--- src/rtl/exe_pkg.sv ---
// Shared issue-stage parameters plus the age and wakeup helpers used by the
// scheduler and its oldest-ready picker.
package exe_pkg;

  localparam int ROBWIDTH = 6;
  localparam int DEPTH    = 4;
  localparam int TAGW     = 6;
  localparam int CNTW     = 3;

  // Distance from the ROB head; modular subtraction keeps it correct across pointer wrap.
  function automatic logic [ROBWIDTH-1:0] rob_age(input logic [ROBWIDTH-1:0] ptr,
                                                  input logic [ROBWIDTH-1:0] head);
    return ptr - head;
  endfunction

  function automatic logic tag_hit(input logic [TAGW-1:0] tag,
                                   input logic [TAGW-1:0] alu_tag,
                                   input logic            alu_vld,
                                   input logic [TAGW-1:0] ls_tag,
                                   input logic            ls_vld);
    return (tag == 6'd0) || (alu_vld && (tag == alu_tag)) || (ls_vld && (tag == ls_tag));
  endfunction

endpackage

--- src/rtl/exe_issue_sched_if.sv ---
// Dispatch, result-broadcast and issue-payload bundle of the issue scheduler.
interface exe_issue_sched_if #(parameter int ROBWIDTH = exe_pkg::ROBWIDTH);

  logic                disp_valid;
  logic                disp_ready;
  logic [31:0]         disp_Instr;
  logic [ROBWIDTH-1:0] disp_ROBPointer;
  logic [5:0]          disp_regA;
  logic [5:0]          disp_regB;
  logic                disp_rdyA;
  logic                disp_rdyB;
  logic [5:0]          fwd_reg_1_COM;
  logic                fwd_data_1_COM_flag;
  logic [5:0]          LS_fwd_reg_COM;
  logic                LS_fwd_data_COM_flag;
  logic                Issue_valid_OUT;
  logic [31:0]         Instr1_OUT;
  logic [ROBWIDTH-1:0] ROBPointer_OUT;
  logic [5:0]          readRegisterA1_OUT;
  logic [5:0]          readRegisterB1_OUT;
  logic [2:0]          Count_OUT;

  modport slave (
    input  disp_valid, disp_Instr, disp_ROBPointer, disp_regA, disp_regB, disp_rdyA, disp_rdyB,
           fwd_reg_1_COM, fwd_data_1_COM_flag, LS_fwd_reg_COM, LS_fwd_data_COM_flag,
    output disp_ready, Issue_valid_OUT, Instr1_OUT, ROBPointer_OUT,
           readRegisterA1_OUT, readRegisterB1_OUT, Count_OUT
  );

  modport master (
    output disp_valid, disp_Instr, disp_ROBPointer, disp_regA, disp_regB, disp_rdyA, disp_rdyB,
           fwd_reg_1_COM, fwd_data_1_COM_flag, LS_fwd_reg_COM, LS_fwd_data_COM_flag,
    input  disp_ready, Issue_valid_OUT, Instr1_OUT, ROBPointer_OUT,
           readRegisterA1_OUT, readRegisterB1_OUT, Count_OUT
  );

endinterface

--- src/rtl/exe_issue_sched_age_select.sv ---
// Combinational DEPTH-way picker: index of the eligible entry closest to the ROB head.
module age_select #(
  parameter int ROBWIDTH = exe_pkg::ROBWIDTH,
  parameter int DEPTH    = exe_pkg::DEPTH,
  parameter int IDXW     = (DEPTH > 1) ? $clog2(DEPTH) : 1
) (
  input  logic [DEPTH-1:0]    elig_i,
  input  logic [ROBWIDTH-1:0] rob_i [DEPTH],
  input  logic [ROBWIDTH-1:0] head_i,
  output logic [IDXW-1:0]     idx_o,
  output logic                any_o
);

  logic [ROBWIDTH-1:0] best_age_s;

  // Linear minimum scan; strict compare keeps the lower index on a tie.
  always_comb begin
    idx_o      = '0;
    any_o      = 1'b0;
    best_age_s = '1;
    for (int i = 0; i < DEPTH; i++) begin
      if (elig_i[i] && (!any_o || (exe_pkg::rob_age(rob_i[i], head_i) < best_age_s))) begin
        any_o      = 1'b1;
        idx_o      = IDXW'(i);
        best_age_s = exe_pkg::rob_age(rob_i[i], head_i);
      end
    end
  end

endmodule

--- src/rtl/exe_issue_sched.sv ---
// Out-of-order issue queue: tag wakeup from two result buses, oldest-ready select
// into a single registered issue slot, with stall and squash.
module exe_issue_sched #(
  parameter int ROBWIDTH = exe_pkg::ROBWIDTH,
  parameter int DEPTH    = exe_pkg::DEPTH
) (
  input  logic                CLK,
  input  logic                RESET,
  input  logic                FREEZE,
  input  logic                FLUSH,
  input  logic [ROBWIDTH-1:0] ROB_head,
  exe_issue_sched_if.slave    bus
);

  localparam int IDXW = (DEPTH > 1) ? $clog2(DEPTH) : 1;

  logic [DEPTH-1:0]    valid_q, valid_d, rdy_a_q, rdy_a_d, rdy_b_q, rdy_b_d;
  logic [31:0]         instr_q [DEPTH];
  logic [31:0]         instr_d [DEPTH];
  logic [ROBWIDTH-1:0] rob_q   [DEPTH];
  logic [ROBWIDTH-1:0] rob_d   [DEPTH];
  logic [5:0]          tag_a_q [DEPTH];
  logic [5:0]          tag_a_d [DEPTH];
  logic [5:0]          tag_b_q [DEPTH];
  logic [5:0]          tag_b_d [DEPTH];

  logic                iss_valid_q, iss_valid_d;
  logic [31:0]         iss_instr_q, iss_instr_d;
  logic [ROBWIDTH-1:0] iss_rob_q, iss_rob_d;
  logic [5:0]          iss_ra_q, iss_ra_d, iss_rb_q, iss_rb_d;
  logic [2:0]          count_q, count_d;

  logic [DEPTH-1:0]    elig_s;
  logic [IDXW-1:0]     sel_idx_s, free_idx_s;
  logic                sel_any_s, disp_ready_s, disp_fire_s, issue_fire_s;

  // Readiness is taken from registered bits only, so a broadcast never wakes and issues in one cycle.
  assign elig_s       = valid_q & rdy_a_q & rdy_b_q;
  assign disp_ready_s = (32'(count_q) < DEPTH);

  age_select #(.ROBWIDTH(ROBWIDTH), .DEPTH(DEPTH), .IDXW(IDXW)) u_age_select (
    .elig_i (elig_s),
    .rob_i  (rob_q),
    .head_i (ROB_head),
    .idx_o  (sel_idx_s),
    .any_o  (sel_any_s)
  );

  // Lowest free slot, judged on pre-issue occupancy so a slot freed this cycle is not reused.
  always_comb begin
    free_idx_s = '0;
    for (int i = DEPTH - 1; i >= 0; i--) begin
      if (!valid_q[i]) begin
        free_idx_s = IDXW'(i);
      end
    end
  end

  // Next-state: wakeup, issue, dispatch, occupancy, then squash overriding all.
  always_comb begin
    valid_d      = valid_q;
    rdy_a_d      = rdy_a_q;
    rdy_b_d      = rdy_b_q;
    instr_d      = instr_q;
    rob_d        = rob_q;
    tag_a_d      = tag_a_q;
    tag_b_d      = tag_b_q;
    iss_valid_d  = iss_valid_q;
    iss_instr_d  = iss_instr_q;
    iss_rob_d    = iss_rob_q;
    iss_ra_d     = iss_ra_q;
    iss_rb_d     = iss_rb_q;
    disp_fire_s  = bus.disp_valid && disp_ready_s;
    issue_fire_s = !FREEZE && sel_any_s;

    for (int i = 0; i < DEPTH; i++) begin
      if (exe_pkg::tag_hit(tag_a_q[i], bus.fwd_reg_1_COM, bus.fwd_data_1_COM_flag,
                           bus.LS_fwd_reg_COM, bus.LS_fwd_data_COM_flag)) begin
        rdy_a_d[i] = 1'b1;
      end
      if (exe_pkg::tag_hit(tag_b_q[i], bus.fwd_reg_1_COM, bus.fwd_data_1_COM_flag,
                           bus.LS_fwd_reg_COM, bus.LS_fwd_data_COM_flag)) begin
        rdy_b_d[i] = 1'b1;
      end
    end

    if (issue_fire_s) begin
      valid_d[sel_idx_s] = 1'b0;
      iss_valid_d        = 1'b1;
      iss_instr_d        = instr_q[sel_idx_s];
      iss_rob_d          = rob_q[sel_idx_s];
      iss_ra_d           = tag_a_q[sel_idx_s];
      iss_rb_d           = tag_b_q[sel_idx_s];
    end else if (!FREEZE) begin
      iss_valid_d = 1'b0;
    end else begin
      iss_valid_d = iss_valid_q;
    end

    if (disp_fire_s) begin
      valid_d[free_idx_s] = 1'b1;
      instr_d[free_idx_s] = bus.disp_Instr;
      rob_d[free_idx_s]   = bus.disp_ROBPointer;
      tag_a_d[free_idx_s] = bus.disp_regA;
      tag_b_d[free_idx_s] = bus.disp_regB;
      rdy_a_d[free_idx_s] = bus.disp_rdyA ||
          exe_pkg::tag_hit(bus.disp_regA, bus.fwd_reg_1_COM, bus.fwd_data_1_COM_flag,
                           bus.LS_fwd_reg_COM, bus.LS_fwd_data_COM_flag);
      rdy_b_d[free_idx_s] = bus.disp_rdyB ||
          exe_pkg::tag_hit(bus.disp_regB, bus.fwd_reg_1_COM, bus.fwd_data_1_COM_flag,
                           bus.LS_fwd_reg_COM, bus.LS_fwd_data_COM_flag);
    end else begin
      valid_d[free_idx_s] = valid_d[free_idx_s];
    end

    count_d = count_q + 3'(disp_fire_s) - 3'(issue_fire_s);

    if (FLUSH) begin
      valid_d     = '0;
      iss_valid_d = 1'b0;
      count_d     = 3'd0;
    end else begin
      count_d = count_d;
    end
  end

  // State registers; reset leaves no entry, readiness or issue state behind.
  always_ff @(posedge CLK or negedge RESET) begin
    if (!RESET) begin
      valid_q     <= '0;
      rdy_a_q     <= '0;
      rdy_b_q     <= '0;
      for (int i = 0; i < DEPTH; i++) begin
        instr_q[i] <= '0;
        rob_q[i]   <= '0;
        tag_a_q[i] <= '0;
        tag_b_q[i] <= '0;
      end
      iss_valid_q <= 1'b0;
      iss_instr_q <= '0;
      iss_rob_q   <= '0;
      iss_ra_q    <= '0;
      iss_rb_q    <= '0;
      count_q     <= 3'd0;
    end else begin
      valid_q     <= valid_d;
      rdy_a_q     <= rdy_a_d;
      rdy_b_q     <= rdy_b_d;
      instr_q     <= instr_d;
      rob_q       <= rob_d;
      tag_a_q     <= tag_a_d;
      tag_b_q     <= tag_b_d;
      iss_valid_q <= iss_valid_d;
      iss_instr_q <= iss_instr_d;
      iss_rob_q   <= iss_rob_d;
      iss_ra_q    <= iss_ra_d;
      iss_rb_q    <= iss_rb_d;
      count_q     <= count_d;
    end
  end

  assign bus.disp_ready         = disp_ready_s;
  assign bus.Issue_valid_OUT    = iss_valid_q;
  assign bus.Instr1_OUT         = iss_instr_q;
  assign bus.ROBPointer_OUT     = iss_rob_q;
  assign bus.readRegisterA1_OUT = iss_ra_q;
  assign bus.readRegisterB1_OUT = iss_rb_q;
  assign bus.Count_OUT          = count_q;

endmodule

--- src/flat_wrapper.sv ---
// flat-port wrapper written by rule: the top's interface ports become plain ports
module exe_issue_sched_flat 
#(
  parameter int ROBWIDTH = exe_pkg::ROBWIDTH,
  parameter int DEPTH    = exe_pkg::DEPTH
)
  (CLK, RESET, FREEZE, FLUSH, ROB_head, bus_disp_valid, bus_disp_Instr, bus_disp_ROBPointer, bus_disp_regA, bus_disp_regB, bus_disp_rdyA, bus_disp_rdyB, bus_fwd_reg_1_COM, bus_fwd_data_1_COM_flag, bus_LS_fwd_reg_COM, bus_LS_fwd_data_COM_flag, bus_disp_ready, bus_Issue_valid_OUT, bus_Instr1_OUT, bus_ROBPointer_OUT, bus_readRegisterA1_OUT, bus_readRegisterB1_OUT, bus_Count_OUT);
  exe_issue_sched_if #(.ROBWIDTH(ROBWIDTH)) bus_i ();
  input  logic CLK;
  input  logic RESET;
  input  logic FREEZE;
  input  logic FLUSH;
  input  logic [ROBWIDTH-1:0] ROB_head;
  input wire logic [$bits(bus_i.disp_valid)-1:0] bus_disp_valid;
  input wire logic [$bits(bus_i.disp_Instr)-1:0] bus_disp_Instr;
  input wire logic [$bits(bus_i.disp_ROBPointer)-1:0] bus_disp_ROBPointer;
  input wire logic [$bits(bus_i.disp_regA)-1:0] bus_disp_regA;
  input wire logic [$bits(bus_i.disp_regB)-1:0] bus_disp_regB;
  input wire logic [$bits(bus_i.disp_rdyA)-1:0] bus_disp_rdyA;
  input wire logic [$bits(bus_i.disp_rdyB)-1:0] bus_disp_rdyB;
  input wire logic [$bits(bus_i.fwd_reg_1_COM)-1:0] bus_fwd_reg_1_COM;
  input wire logic [$bits(bus_i.fwd_data_1_COM_flag)-1:0] bus_fwd_data_1_COM_flag;
  input wire logic [$bits(bus_i.LS_fwd_reg_COM)-1:0] bus_LS_fwd_reg_COM;
  input wire logic [$bits(bus_i.LS_fwd_data_COM_flag)-1:0] bus_LS_fwd_data_COM_flag;
  output wire logic [$bits(bus_i.disp_ready)-1:0] bus_disp_ready;
  output wire logic [$bits(bus_i.Issue_valid_OUT)-1:0] bus_Issue_valid_OUT;
  output wire logic [$bits(bus_i.Instr1_OUT)-1:0] bus_Instr1_OUT;
  output wire logic [$bits(bus_i.ROBPointer_OUT)-1:0] bus_ROBPointer_OUT;
  output wire logic [$bits(bus_i.readRegisterA1_OUT)-1:0] bus_readRegisterA1_OUT;
  output wire logic [$bits(bus_i.readRegisterB1_OUT)-1:0] bus_readRegisterB1_OUT;
  output wire logic [$bits(bus_i.Count_OUT)-1:0] bus_Count_OUT;
  assign bus_i.disp_valid = bus_disp_valid;
  assign bus_i.disp_Instr = bus_disp_Instr;
  assign bus_i.disp_ROBPointer = bus_disp_ROBPointer;
  assign bus_i.disp_regA = bus_disp_regA;
  assign bus_i.disp_regB = bus_disp_regB;
  assign bus_i.disp_rdyA = bus_disp_rdyA;
  assign bus_i.disp_rdyB = bus_disp_rdyB;
  assign bus_i.fwd_reg_1_COM = bus_fwd_reg_1_COM;
  assign bus_i.fwd_data_1_COM_flag = bus_fwd_data_1_COM_flag;
  assign bus_i.LS_fwd_reg_COM = bus_LS_fwd_reg_COM;
  assign bus_i.LS_fwd_data_COM_flag = bus_LS_fwd_data_COM_flag;
  assign bus_disp_ready = bus_i.disp_ready;
  assign bus_Issue_valid_OUT = bus_i.Issue_valid_OUT;
  assign bus_Instr1_OUT = bus_i.Instr1_OUT;
  assign bus_ROBPointer_OUT = bus_i.ROBPointer_OUT;
  assign bus_readRegisterA1_OUT = bus_i.readRegisterA1_OUT;
  assign bus_readRegisterB1_OUT = bus_i.readRegisterB1_OUT;
  assign bus_Count_OUT = bus_i.Count_OUT;
  exe_issue_sched #(.ROBWIDTH(ROBWIDTH), .DEPTH(DEPTH)) u_core (.CLK(CLK), .RESET(RESET), .FREEZE(FREEZE), .FLUSH(FLUSH), .ROB_head(ROB_head), .bus(bus_i));
endmodule
--- config.mk ---
export PLATFORM = asap7
export DESIGN_NAME = exe_issue_sched_flat
export DESIGN_NICKNAME = d
export VERILOG_FILES = /design/src/rtl/exe_pkg.sv /design/src/rtl/exe_issue_sched_if.sv /design/src/rtl/exe_issue_sched_age_select.sv /design/src/rtl/exe_issue_sched.sv /design/src/flat_wrapper.sv
export SDC_FILE = /design/constraint.sdc
export NUM_CORES = 1
export LEC_CHECK = 0
export BUFFER_PORTS_ARGS = -buffer_cell BUFx2_ASAP7_75t_R
export CAP_MARGIN = 20
export CORE_ASPECT_RATIO = 0.9
export CORE_UTILIZATION = 25
export CORNER = BC
export DETAILED_ROUTE_END_ITERATION = 6
export GPL_TIMING_DRIVEN = 1
export PLACE_DENSITY = 0.52
export SLEW_MARGIN = 20
export SYNTH_ARGS = -nofsm -noshare
export SYNTH_HDL_FRONTEND = slang
export SYNTH_HIERARCHICAL = 1
export SYNTH_MINIMUM_KEEP_SIZE = 0
export SYNTH_SLANG_ARGS = --single-unit
--- constraint.sdc ---
# times in ps, capacitances in fF
create_clock -name CLK -period 710 [get_ports CLK]
set_input_delay 35.5 -clock CLK [delete_from_list [all_inputs] [get_ports CLK]]
set_output_delay 35.5 -clock CLK [all_outputs]
set_load 2 [all_outputs]
==> impl_metrics.tcl, run 1 <==
set metrics [dict create \
    run_status "finished clean" \
    cts-root-to-sink-buffers 3 \
    grt_pass1_vias 15100 \
    globalRouteTotalUtil 0.0695 \
    netlist_instances 1563 \
    synth_top_cell_by_area "DFFASRHQNx1" \
    worstHoldPathType "input pin to flip-flop" \
    syn2layout_area_growth_pct 15.9 \
    hpwlAfterDp_um 4170 \
    synth.area.top_cells "DFFASRHQNx1, AO21x1, XOR2x2, AND2x2, NOR2x1" \
    ys_async_sr_fraction 1.00 \
    totalWireLength_um 6290 \
    clock-sinks 266 \
    dominantRegCellSynth "DFFASRHQNx1" \
    total_standard_cell_area_after_synthesis_um2 233 \
    final.min_clock_period_ps 682 \
    yosysWarnings 34 \
    cts.reportedPaths.clkPinSlew_ps 15 \
    power.leakage_nw 148 \
    syn_avg_cell_area_um2 0.149 \
    nets 2101 \
    cap_viol_max_count 0 \
    critical_path_required_ps 757 \
    multiInputGateArea_um2 118 \
    post_drt_via_cell_ratio 7.29 \
    diodes 0 \
    initial_core_util 0.251 \
    critPathCaptureType "flip-flop" \
    cellPowerDensity_nw_per_um2 10300 \
    fillers 4195 \
    ff_latch_area_um2 101 \
    die_h_um 31.0 \
    wl_m2_um 2760 \
    final_util 0.291 \
    place.gp.congestion 0.553 \
    setup_violations 0 \
    drt_iter0_drc 392 \
    tritoncts_clock_tree "done" \
    hold_viol 0 \
    clockRootBuffer "BUFx8" \
    pin_count 132 \
    grt_pass1_wl_um 9320 \
    cp_arrival_ps 729 \
    crit_fanout 30 \
    slew-limit-headroom 0.235 \
    wl_m3_um 2910 \
    detailedPlace.worstSlack_ps 35.7 \
    synth_sequential_area_ratio 0.432 \
    drt_pass1_iterations 4 \
    worst_slew_pin_slew_ps 245 \
    wl_per_cell_um 2.75 \
    die_width_um 34.2 \
    drt_drc_violations_left 0 \
    yosys_register_bits 266 \
    drive_above_1_share 0.367 \
    synth_cell_type_count 52 \
    numCtsBuffers 16 \
    timing.final.ws_setup_ps 27.9 \
    area_of_the_die_um2 1060 \
    grt_setup_unrepaired "false" \
    grt_start_max_net_pins 91 \
    path_class "flip-flop to flip-flop" \
    startpoint_type "flip-flop" \
    clkLatencyLatePin_ps 67 \
    setup_tns_final_ps 0 \
    number_of_levels_in_the_clock_h_tree 1 \
    worst_ir_drop_vdd_mv 3.16 \
    maxClockFrequency_mhz 1470 \
    timing.hold.ws_ps 6.22 \
    cts_setup_buffers 0 \
    port-buffer-count 131 \
    routed-wl-m4_um 479 \
    core.rowCount 107 \
    grt_overflow 0 \
    yosysTopAreaCellShare 0.432 \
    antenna_left 0 \
    timing.clock.skew_ps 6.99 \
    num_vias 16700 \
    fin_crit_share 0.961 \
    final_max_slew_viol_count 0 \
    design.core.area_um2 930 \
    placedCellCount 2153 \
    finalNonFillerCells 2288 \
]
[kinds of logic (layout without fill, tap and decap cells)]
logic type                 after synthesis  count (layout)  synth area share
adders and majority gates               23              23            0.0173
DFF                                    266             266             0.432
and+or+nand+nor                        450             450             0.177
buffers and inverters                  235             427            0.0639
AOI/OAI and AO/OA                      447             447             0.212
xor gates and xnor gates               141             141            0.0971
other                                    1             266          0.000187
[state kept, by name (all words and copies together), names as in the netlist, 3 cells and up]
signal                         count
u_core/bus.ROBPointer_OUT          6
u_core/rob_q                      24
u_core/bus.readRegisterA1_OUT      6
u_core/rdy_a_q                     4
u_core/tag_b_q                    24
u_core/rdy_b_q                     4
u_core/valid_q                     4
u_core/bus.Count_OUT               3
u_core/tag_a_q                    24
u_core/bus.readRegisterB1_OUT      6
u_core/bus.Instr1_OUT             32
u_core/instr_q                   128
[layer usage]
layer	track usage	up-vias	share of wire
M7	0	-	0
M6	0	0	0
M5	0.00964	0	0.021
M4	0.0129	92	0.076
M3	0.134	939	0.46
M2	0.182	9786	0.44
M1	-	5871	-
[power by group]
| part | internal (mW) | switching [mW] | leakage (nW) |
|---|---|---|---|
| clock | 0.236 | 0.208 | 6.10 |
| combinational | 0.714 | 0.562 | 109 |
| sequential | 0.855 | 0.203 | 32.2 |
| total | 1.81 | 0.973 | 148 |
[per-stage QoR]
stage	cell area, µm²	total power, mW
CTS	270	2.79
global route	271	2.87
detailed placement	256	2.33
global placement	256	2.32
floorplan	245	2.11
finish	271	2.78
[placed cells by master (no fill, tap or decap), types with 29 or more instances in the layout]
| cell type | Yosys | routed |
|---|---|---|
| AND2x2 | 138 | 138 |
| AND3x1 | 43 | 42 |
| AND4x1 | 29 | 29 |
| AO21x1 | 214 | 214 |
| AOI21x1 | 55 | 55 |
| BUFx2 | 55 | 237 |
| DFFASRHQNx1 | 266 | 266 |
| INVx1 | 131 | 131 |
| NAND2x1 | 71 | 71 |
| NOR2x1 | 124 | 124 |
| OA21x2 | 74 | 74 |
| OA222x2 | 51 | 51 |
| TIEHIx1 | 1 | 266 |
| XNOR2x2 | 39 | 39 |
| XOR2x2 | 98 | 98 |
[area by class of cell]
cell class	count	share of cell area
Timing Repair Buffer	265	0.0754
Sequential cell	266	0.373
Inverter	134	0.0219
Clock buffer	23	0.0220
Tie cell	266	0.0430
Multi-Input combinational cell	1061	0.435
Tap cell	268	0.0289
Clock inverter	5	0.00145
[cell usage after synthesis (9+ instances only)]
| cell | number |
|---|---|
| AND2x2 | 138 |
| AND3x1 | 43 |
| AND4x1 | 29 |
| AO21x1 | 214 |
| AOI21x1 | 55 |
| AOI22x1 | 18 |
| BUFx2 | 55 |
| BUFx3 | 27 |
| BUFx6f | 14 |
| DFFASRHQNx1 | 266 |
| FAx1 | 14 |
| INVx1 | 131 |
| MAJx2 | 9 |
| NAND2x1 | 71 |
| NAND3x1 | 10 |
| NOR2x1 | 124 |
| OA21x2 | 74 |
| OA222x2 | 51 |
| OR2x2 | 9 |
| OR3x1 | 10 |
| XNOR2x2 | 39 |
| XOR2x2 | 98 |
[worst max-delay path, cell delays in order (launching register included)]
cell	delay, ps
DFFASRHQNx1	43
INVx1	19
INVx1	16
NAND2x1	17
FAx1	22
MAJx2	25
MAJx2	21
FAx1	18
XOR2x2	31
XNOR2x2	23
INVx1	13
AOI211x1	17
AO211x2	27
AO21x2	26
OR3x2	18
AND5x2	29
AOI221x1	30
BUFx3	29
AND3x2	17
AO21x1	16
AO222x2	27
OA211x2	24
AO221x2	44
BUFx6f	31
AND2x2	22
AO21x1	15
OA222x2	22
AOI21x1	9
[final timing paths]
path,start,end,slack [ps],cells after the start
worst max-delay path,u_core/rob_q[12]$_DFFE_PN0P_,u_core/bus.Instr1_OUT[4]$_DFFE_PN0P_,28,27
worst min-delay path,bus_disp_regB[1],u_core/tag_b_q[13]$_DFFE_PN0P_,6,3
worst max register to register,u_core/rob_q[12]$_DFFE_PN0P_,u_core/bus.Instr1_OUT[4]$_DFFE_PN0P_,28,27
worst min register to register,u_core/instr_q[88]$_DFFE_PN0P_,u_core/instr_q[88]$_DFFE_PN0P_,48,2
max in group asynchronous,RESET,u_core/instr_q[57]$_DFFE_PN0P_,534,7
min in group asynchronous,RESET,u_core/instr_q[66]$_DFFE_PN0P_,14,5
[timing repair]
| action | 4_1_cts | 5_1_grt |
|---|---|---|
| endpoints found under the hold margin | 254 | 16 |
| hold buffers | 102 | 4 |
| setup endpoints to repair | 0 | 6 |
| resized for setup | 0 | 2 |
(Power assumes the default switching activity.)
==> run 2, diff against run 1 <==
--- a/config.mk
+++ b/config.mk
@@ -10,6 +10,7 @@
 export CORE_ASPECT_RATIO = 0.9
 export CORE_UTILIZATION = 25
 export CORNER = BC
+export CTS_BUF_LIST = BUFx4_ASAP7_75t_R
 export DETAILED_ROUTE_END_ITERATION = 6
 export GPL_TIMING_DRIVEN = 1
 export PLACE_DENSITY = 0.52
==> run 2 against run 1 <==
Sequential share of layout area fell by 0.83 points. Worst setup slack lost 1.9 ps. Sequential cell count unchanged. Critical path depth unchanged. Combinational power is essentially flat. First-iteration DRC count decreased by 9.9%. Critical path type unchanged. Routed wire length up 1.7%. Global-route usage rose by 0.18 points. Register-to-register slack worse by 2 ps. Die area is the same. Highest routed layer unchanged. Largest cell class unchanged. Total power rose by 0.60%.
==> impl_metrics.tcl, run 2 (synthesis gave the netlist of run 1 again) <==
set metrics [dict create \
    path_class "flip-flop to flip-flop" \
    worstReg2RegStart "u_core/rob_q[12]$_DFFE_PN0P_" \
    cellPowerDensity_nw_per_um2 10100 \
    cp_arrival_ps 747 \
    ff_latch_area_um2 101 \
    grt_overflow 0 \
    placedCellCount 2153 \
    cts_setup_buffers 0 \
    core.rowCount 107 \
    mostFrequentLayoutCell "BUFx2" \
    cap_viol_max_count 0 \
    hpwlAfterDp_um 4170 \
    tritoncts_clock_tree "done" \
    worst_ir_drop_vdd_mv 2.59 \
    diodes 0 \
    wl_per_cell_um 2.66 \
    setup_tns_final_ps 0 \
    power.leakage_nw 151 \
    clkLatencyLatePin_ps 74 \
    multiInputGateArea_um2 118 \
    fin_crit_share 0.963 \
    pin_count 132 \
    drt_iter0_drc 353 \
    design.core.area_um2 930 \
    worstHoldPathType "input pin to asynchronous set/reset pin" \
    critPathCaptureType "flip-flop" \
    top_register "u_core/instr_q" \
    critPathMaxStageDelay_ps 44 \
    grt_pass1_wl_um 9540 \
    syn2layout_area_growth_pct 18.6 \
    place.gp.congestion 0.553 \
    clock-sinks 266 \
    area_of_the_die_um2 1060 \
    cts.reportedPaths.clkPinSlew_ps 15 \
    initial_core_util 0.251 \
    critPathTopFamily "compound AO/OA/AOI/OAI gates" \
    worst_slew_pin_slew_ps 245 \
    grt_pass1_vias 15800 \
    timing.critical_path.slowest_stage_cell "AO221x2" \
    totalWireLength_um 6400 \
    crit_path_frequent_cell "INVx1" \
    cts_repair_resize_count 0 \
    post_drt_via_cell_ratio 7.15 \
    num_vias 17200 \
    reg2reg_capture_point "u_core/bus.readRegisterB1_OUT[5]$_DFFE_PN0P_" \
    worstRegToRegCells 27 \
    port-buffer-count 131 \
    cts-root-to-sink-buffers 3 \
    drt_drc_violations_left 0 \
    startpoint_type "flip-flop" \
    timing.clock.skew_ps 5.06 \
    numCtsBuffers 47 \
    run_status "finished clean" \
    number_of_levels_in_the_clock_h_tree 2 \
    drive_above_1_share 0.403 \
    reg2reg_setup_slack_ps 26 \
    timing.critical_path.depth 27 \
    maxClockFrequency_mhz 1460 \
    fillers 4281 \
    globalRouteTotalUtil 0.0713 \
    critical_path_required_ps 773 \
    clockRootBuffer "BUFx4" \
    antenna_left 0 \
    final.min_clock_period_ps 684 \
    most-common-layout-cells "BUFx2, DFFASRHQNx1, TIEHIx1, AO21x1, AND2x2" \
    grt_start_max_net_pins 91 \
    hold_viol 0 \
    final_max_slew_viol_count 0 \
    critical_path_buf_inv_count 6 \
    grt_setup_unrepaired "false" \
    slew-limit-headroom 0.236 \
    largest_register_ffs 128 \
    setup_violations 0 \
    drt_pass1_iterations 4 \
    die_width_um 34.2 \
    finalNonFillerCells 2409 \
    crit_fanout 31 \
    nets 2210 \
    die_h_um 31.0 \
]
[run 2: cell count changes in the layout (fill, tap and decap cells not counted)]
| cell | change |
|---|---|
| BUFx16f | -15 |
| BUFx2 | +78 |
| BUFx3 | +1 |
| BUFx4 | +67 |
| BUFx4f | -1 |
| BUFx8 | -8 |
| INVx2 | +3 |
| INVx3 | -3 |
| INVx5 | -1 |
[run 2: power by group]
| group | switching (mW) | total (mW) | internal, mW |
|---|---|---|---|
| registers | 0.204 | 1.06 | 0.856 |
| clock network | 0.206 | 0.430 | 0.224 |
| logic | 0.570 | 1.31 | 0.735 |
[run 2: worst max-delay path by stage]
stage | to | startpoint | slack, ps
2_1_floorplan | u_core/bus.readRegisterA1_OUT[0]$_DFFE_PN0P_ | u_core/rob_q[12]$_DFFE_PN0P_ | 79
3_3_place_gp | u_core/bus.readRegisterB1_OUT[3]$_DFFE_PN0P_ | u_core/rob_q[12]$_DFFE_PN0P_ | 38
3_5_place_dp | u_core/bus.readRegisterB1_OUT[5]$_DFFE_PN0P_ | u_core/rob_q[12]$_DFFE_PN0P_ | 36
4_1_cts | u_core/bus.Instr1_OUT[3]$_DFFE_PN0P_ | u_core/rob_q[12]$_DFFE_PN0P_ | 28
5_1_grt | u_core/bus.Instr1_OUT[3]$_DFFE_PN0P_ | u_core/rob_q[12]$_DFFE_PN0P_ | 0.4
6_report | u_core/bus.readRegisterB1_OUT[5]$_DFFE_PN0P_ | u_core/rob_q[12]$_DFFE_PN0P_ | 26
[run 2: final cells by class]
class / count / area share
inverters: 134 / 0.0214
repair buffers: 343 / 0.0933
multi-input cells: 1061 / 0.425
flip-flops and latches: 266 / 0.364
clock buffers: 67 / 0.0247
well taps: 268 / 0.0282
clock inverters: 4 / 0.000895
tie cells: 266 / 0.0420
[run 2: repair_timing]
| action | in CTS | in global routing |
|---|---|---|
| hold buffers | 185 | 0 |
| setup endpoints to repair | 0 | 0 |
| endpoints found under the hold margin | 291 | 0 |
[run 2: per-stage QoR]
| stage | hold WS [ps] | cell area, µm² | utilization | worst slack [ps] | total power [mW] |
|---|---|---|---|---|---|
| after detailed placement | 47.0 | 256 | 0.276 | 35.7 | 2.33 |
| final | 5.86 | 277 | 0.298 | 26.0 | 2.80 |
| after global placement | 47.0 | 256 | 0.275 | 38.3 | 2.32 |
| after floorplan | 18.6 | 245 | - | 79.4 | 2.11 |
| after global routing | 0.568 | 277 | 0.298 | 0.389 | 2.90 |
| after CTS | 0.0242 | 277 | 0.298 | 28.0 | 2.80 |
[run 2: tightest hold or removal path, delay by kind of cell]
kind,cells,cell delay (ps)
buffers and inverters,4,55
[run 2: per-layer routing]
metal	vias up	routed length (µm)	track usage
M5	0	148	0.0130
M3	973	2960	0.136
M1	6100	-	-
M6	0	0	0
M7	-	0	0
M2	10000	2760	0.183
M4	140	524	0.0158
==> run 3, diff against run 2 <==
--- a/config.mk
+++ b/config.mk
@@ -13,7 +13,6 @@
 export CTS_BUF_LIST = BUFx4_ASAP7_75t_R
 export DETAILED_ROUTE_END_ITERATION = 6
 export GPL_TIMING_DRIVEN = 1
-export PLACE_DENSITY = 0.52
 export SLEW_MARGIN = 20
 export SYNTH_ARGS = -nofsm -noshare
 export SYNTH_HDL_FRONTEND = slang
==> run 3 against run 2 <==
Design area about the same. Critical path depth down 2. Core utilization about the same. First-iteration DRC count up 31%. Sequential cell count is the same. Routed wire length fell by 2.9%. Fmax fell by 0.27%. Sequential share of layout area barely moved. Total power up 0.34%. Register-to-register slack got worse by 2 ps. Sequential power about the same. Critical path type unchanged.
==> impl_metrics.tcl, run 3 (synthesis gave the netlist of run 1 again) <==
set metrics [dict create \
    run_status "finished clean" \
    cap_viol_max_count 0 \
    hold_viol 0 \
    power.leakage_nw 151 \
    timing.critical_path.depth 25 \
    worstRegToRegCells 25 \
    critPathTopFamily "compound AO/OA/AOI/OAI gates" \
    totalPowerFinal_mw 2.80 \
    reg2reg_setup_slack_ps 24 \
    wl_m3_um 2910 \
    critical_path_required_ps 774 \
    totalWireLength_um 6210 \
    wl_per_cell_um 2.58 \
    top_register "u_core/instr_q" \
    crit_fanout 29 \
    most-common-layout-cells "BUFx2, DFFASRHQNx1, TIEHIx1, AO21x1, AND2x2" \
    cts_setup_buffers 0 \
    post_drt_via_cell_ratio 7.20 \
    design.core.area_um2 930 \
    cts.hold.buffers_added 180 \
    die_h_um 31.0 \
    numCtsBuffers 46 \
    grt_pass1_vias 15700 \
    grt_overflow 0 \
    final.min_clock_period_ps 686 \
    initial_core_util 0.251 \
    tritoncts_clock_tree "done" \
    grt_start_max_net_pins 110 \
    drt_iter0_drc 461 \
    largest_register_ffs 128 \
    drt_pass1_iterations 5 \
    fin_crit_share 0.966 \
    port-buffer-count 131 \
    antenna_left 0 \
    core.rowCount 107 \
    globalRouteTotalUtil 0.0687 \
    critical_path_buf_inv_count 4 \
    fillers 4181 \
    setup_tns_final_ps 0 \
    cts_repair_resize_count 0 \
    worst_ir_drop_vdd_mv 1.89 \
    cp_arrival_ps 750 \
    final_max_slew_viol_count 0 \
    maxClockFrequency_mhz 1460 \
    path_class "flip-flop to flip-flop" \
    grt_pass1_wl_um 9200 \
    clock-sinks 266 \
    place.gp.congestion 0.567 \
    wl_m2_um 2530 \
    diodes 0 \
    cts.reportedPaths.clkPinSlew_ps 16 \
    nets 2202 \
    hpwlAfterDp_um 4180 \
    slew-limit-headroom 0.293 \
    number_of_levels_in_the_clock_h_tree 2 \
    worst_slew_pin_slew_ps 226 \
    setup_violations 0 \
    num_vias 17300 \
    worstHoldPathType "input pin to asynchronous set/reset pin" \
    drive_above_1_share 0.403 \
    timing.critical_path.slowest_stage_cell "NAND2x1" \
    timing.clock.skew_ps 7.29 \
    cellPowerDensity_nw_per_um2 10100 \
    routed-wl-m4_um 589 \
    cts-root-to-sink-buffers 3 \
    grt_setup_unrepaired "false" \
    pin_count 132 \
    syn2layout_area_growth_pct 18.5 \
    area_of_the_die_um2 1060 \
    clockRootBuffer "BUFx4" \
    startpoint_type "flip-flop" \
    die_width_um 34.2 \
    critPathCaptureType "flip-flop" \
    drt_drc_violations_left 0 \
    clkLatencyLatePin_ps 76 \
    critPathMaxStageDelay_ps 44 \
    mostFrequentLayoutCell "BUFx2" \
]
run 3: layout make-up:
class / instances / area, µm² / share of cell area
Sequential cell: 266 / 101 / 0.365
Timing Repair Buffer: 336 / 25.3 / 0.0914
Tie cell: 266 / 11.6 / 0.0421
Tap cell: 268 / 7.81 / 0.0283
Clock inverter: 13 / 0.787 / 0.00285
Inverter: 134 / 5.92 / 0.0214
Clock buffer: 65 / 6.63 / 0.0240
Multi-Input combinational cell: 1061 / 118 / 0.426
run 3: path summary, 6_finish.rpt:
check	start	endpoint
max	u_core/rob_q[12]$_DFFE_PN0P_	u_core/bus.Instr1_OUT[16]$_DFFE_PN0P_
min in group CLK	bus_disp_Instr[31]	u_core/instr_q[31]$_DFFE_PN0P_
min	RESET	u_core/tag_b_q[11]$_DFFE_PN0P_
min reg2reg	u_core/instr_q[38]$_DFFE_PN0P_	u_core/instr_q[38]$_DFFE_PN0P_
max reg2reg	u_core/rob_q[12]$_DFFE_PN0P_	u_core/bus.Instr1_OUT[16]$_DFFE_PN0P_
max in group asynchronous	RESET	u_core/bus.Instr1_OUT[29]$_DFFE_PN0P_
run 3: per-stage QoR:
| stage | cell area, µm² | cells | setup WS [ps] | hold WS [ps] | utilization |
|---|---|---|---|---|---|
| floorplan | 245 | 1828 | 79.4 | 18.6 | - |
| global placement | 256 | 2146 | 44.8 | 46.2 | 0.275 |
| detailed placement | 256 | 2147 | 39.6 | 46.5 | 0.275 |
| CTS | 276 | 2405 | 32.0 | 0.00263 | 0.297 |
| global route | 277 | 2409 | 4.01 | 0.0311 | 0.298 |
| finish | 277 | 2409 | 24.1 | 3.08 | 0.298 |
run 3: power breakdown:
group	switching [mW]	total [mW]	internal (mW)
clock network	0.217	0.439	0.221
logic	0.571	1.30	0.732
registers	0.207	1.06	0.856
run 3: per-layer routing:
| metal | up-vias | track usage | share of wire |
|---|---|---|---|
| M7 | - | 0 | 0 |
| M6 | 0 | 0 | 0 |
| M5 | 0 | 0.0149 | 0.028 |
| M4 | 151 | 0.0151 | 0.095 |
| M3 | 1153 | 0.133 | 0.47 |
| M2 | 9938 | 0.172 | 0.41 |
| M1 | 6092 | - | - |
run 3: worst min-delay path, cell delays in order:
cell and delay (ps):
BUFx2 10, BUFx2 11, BUFx2 11, BUFx5 20
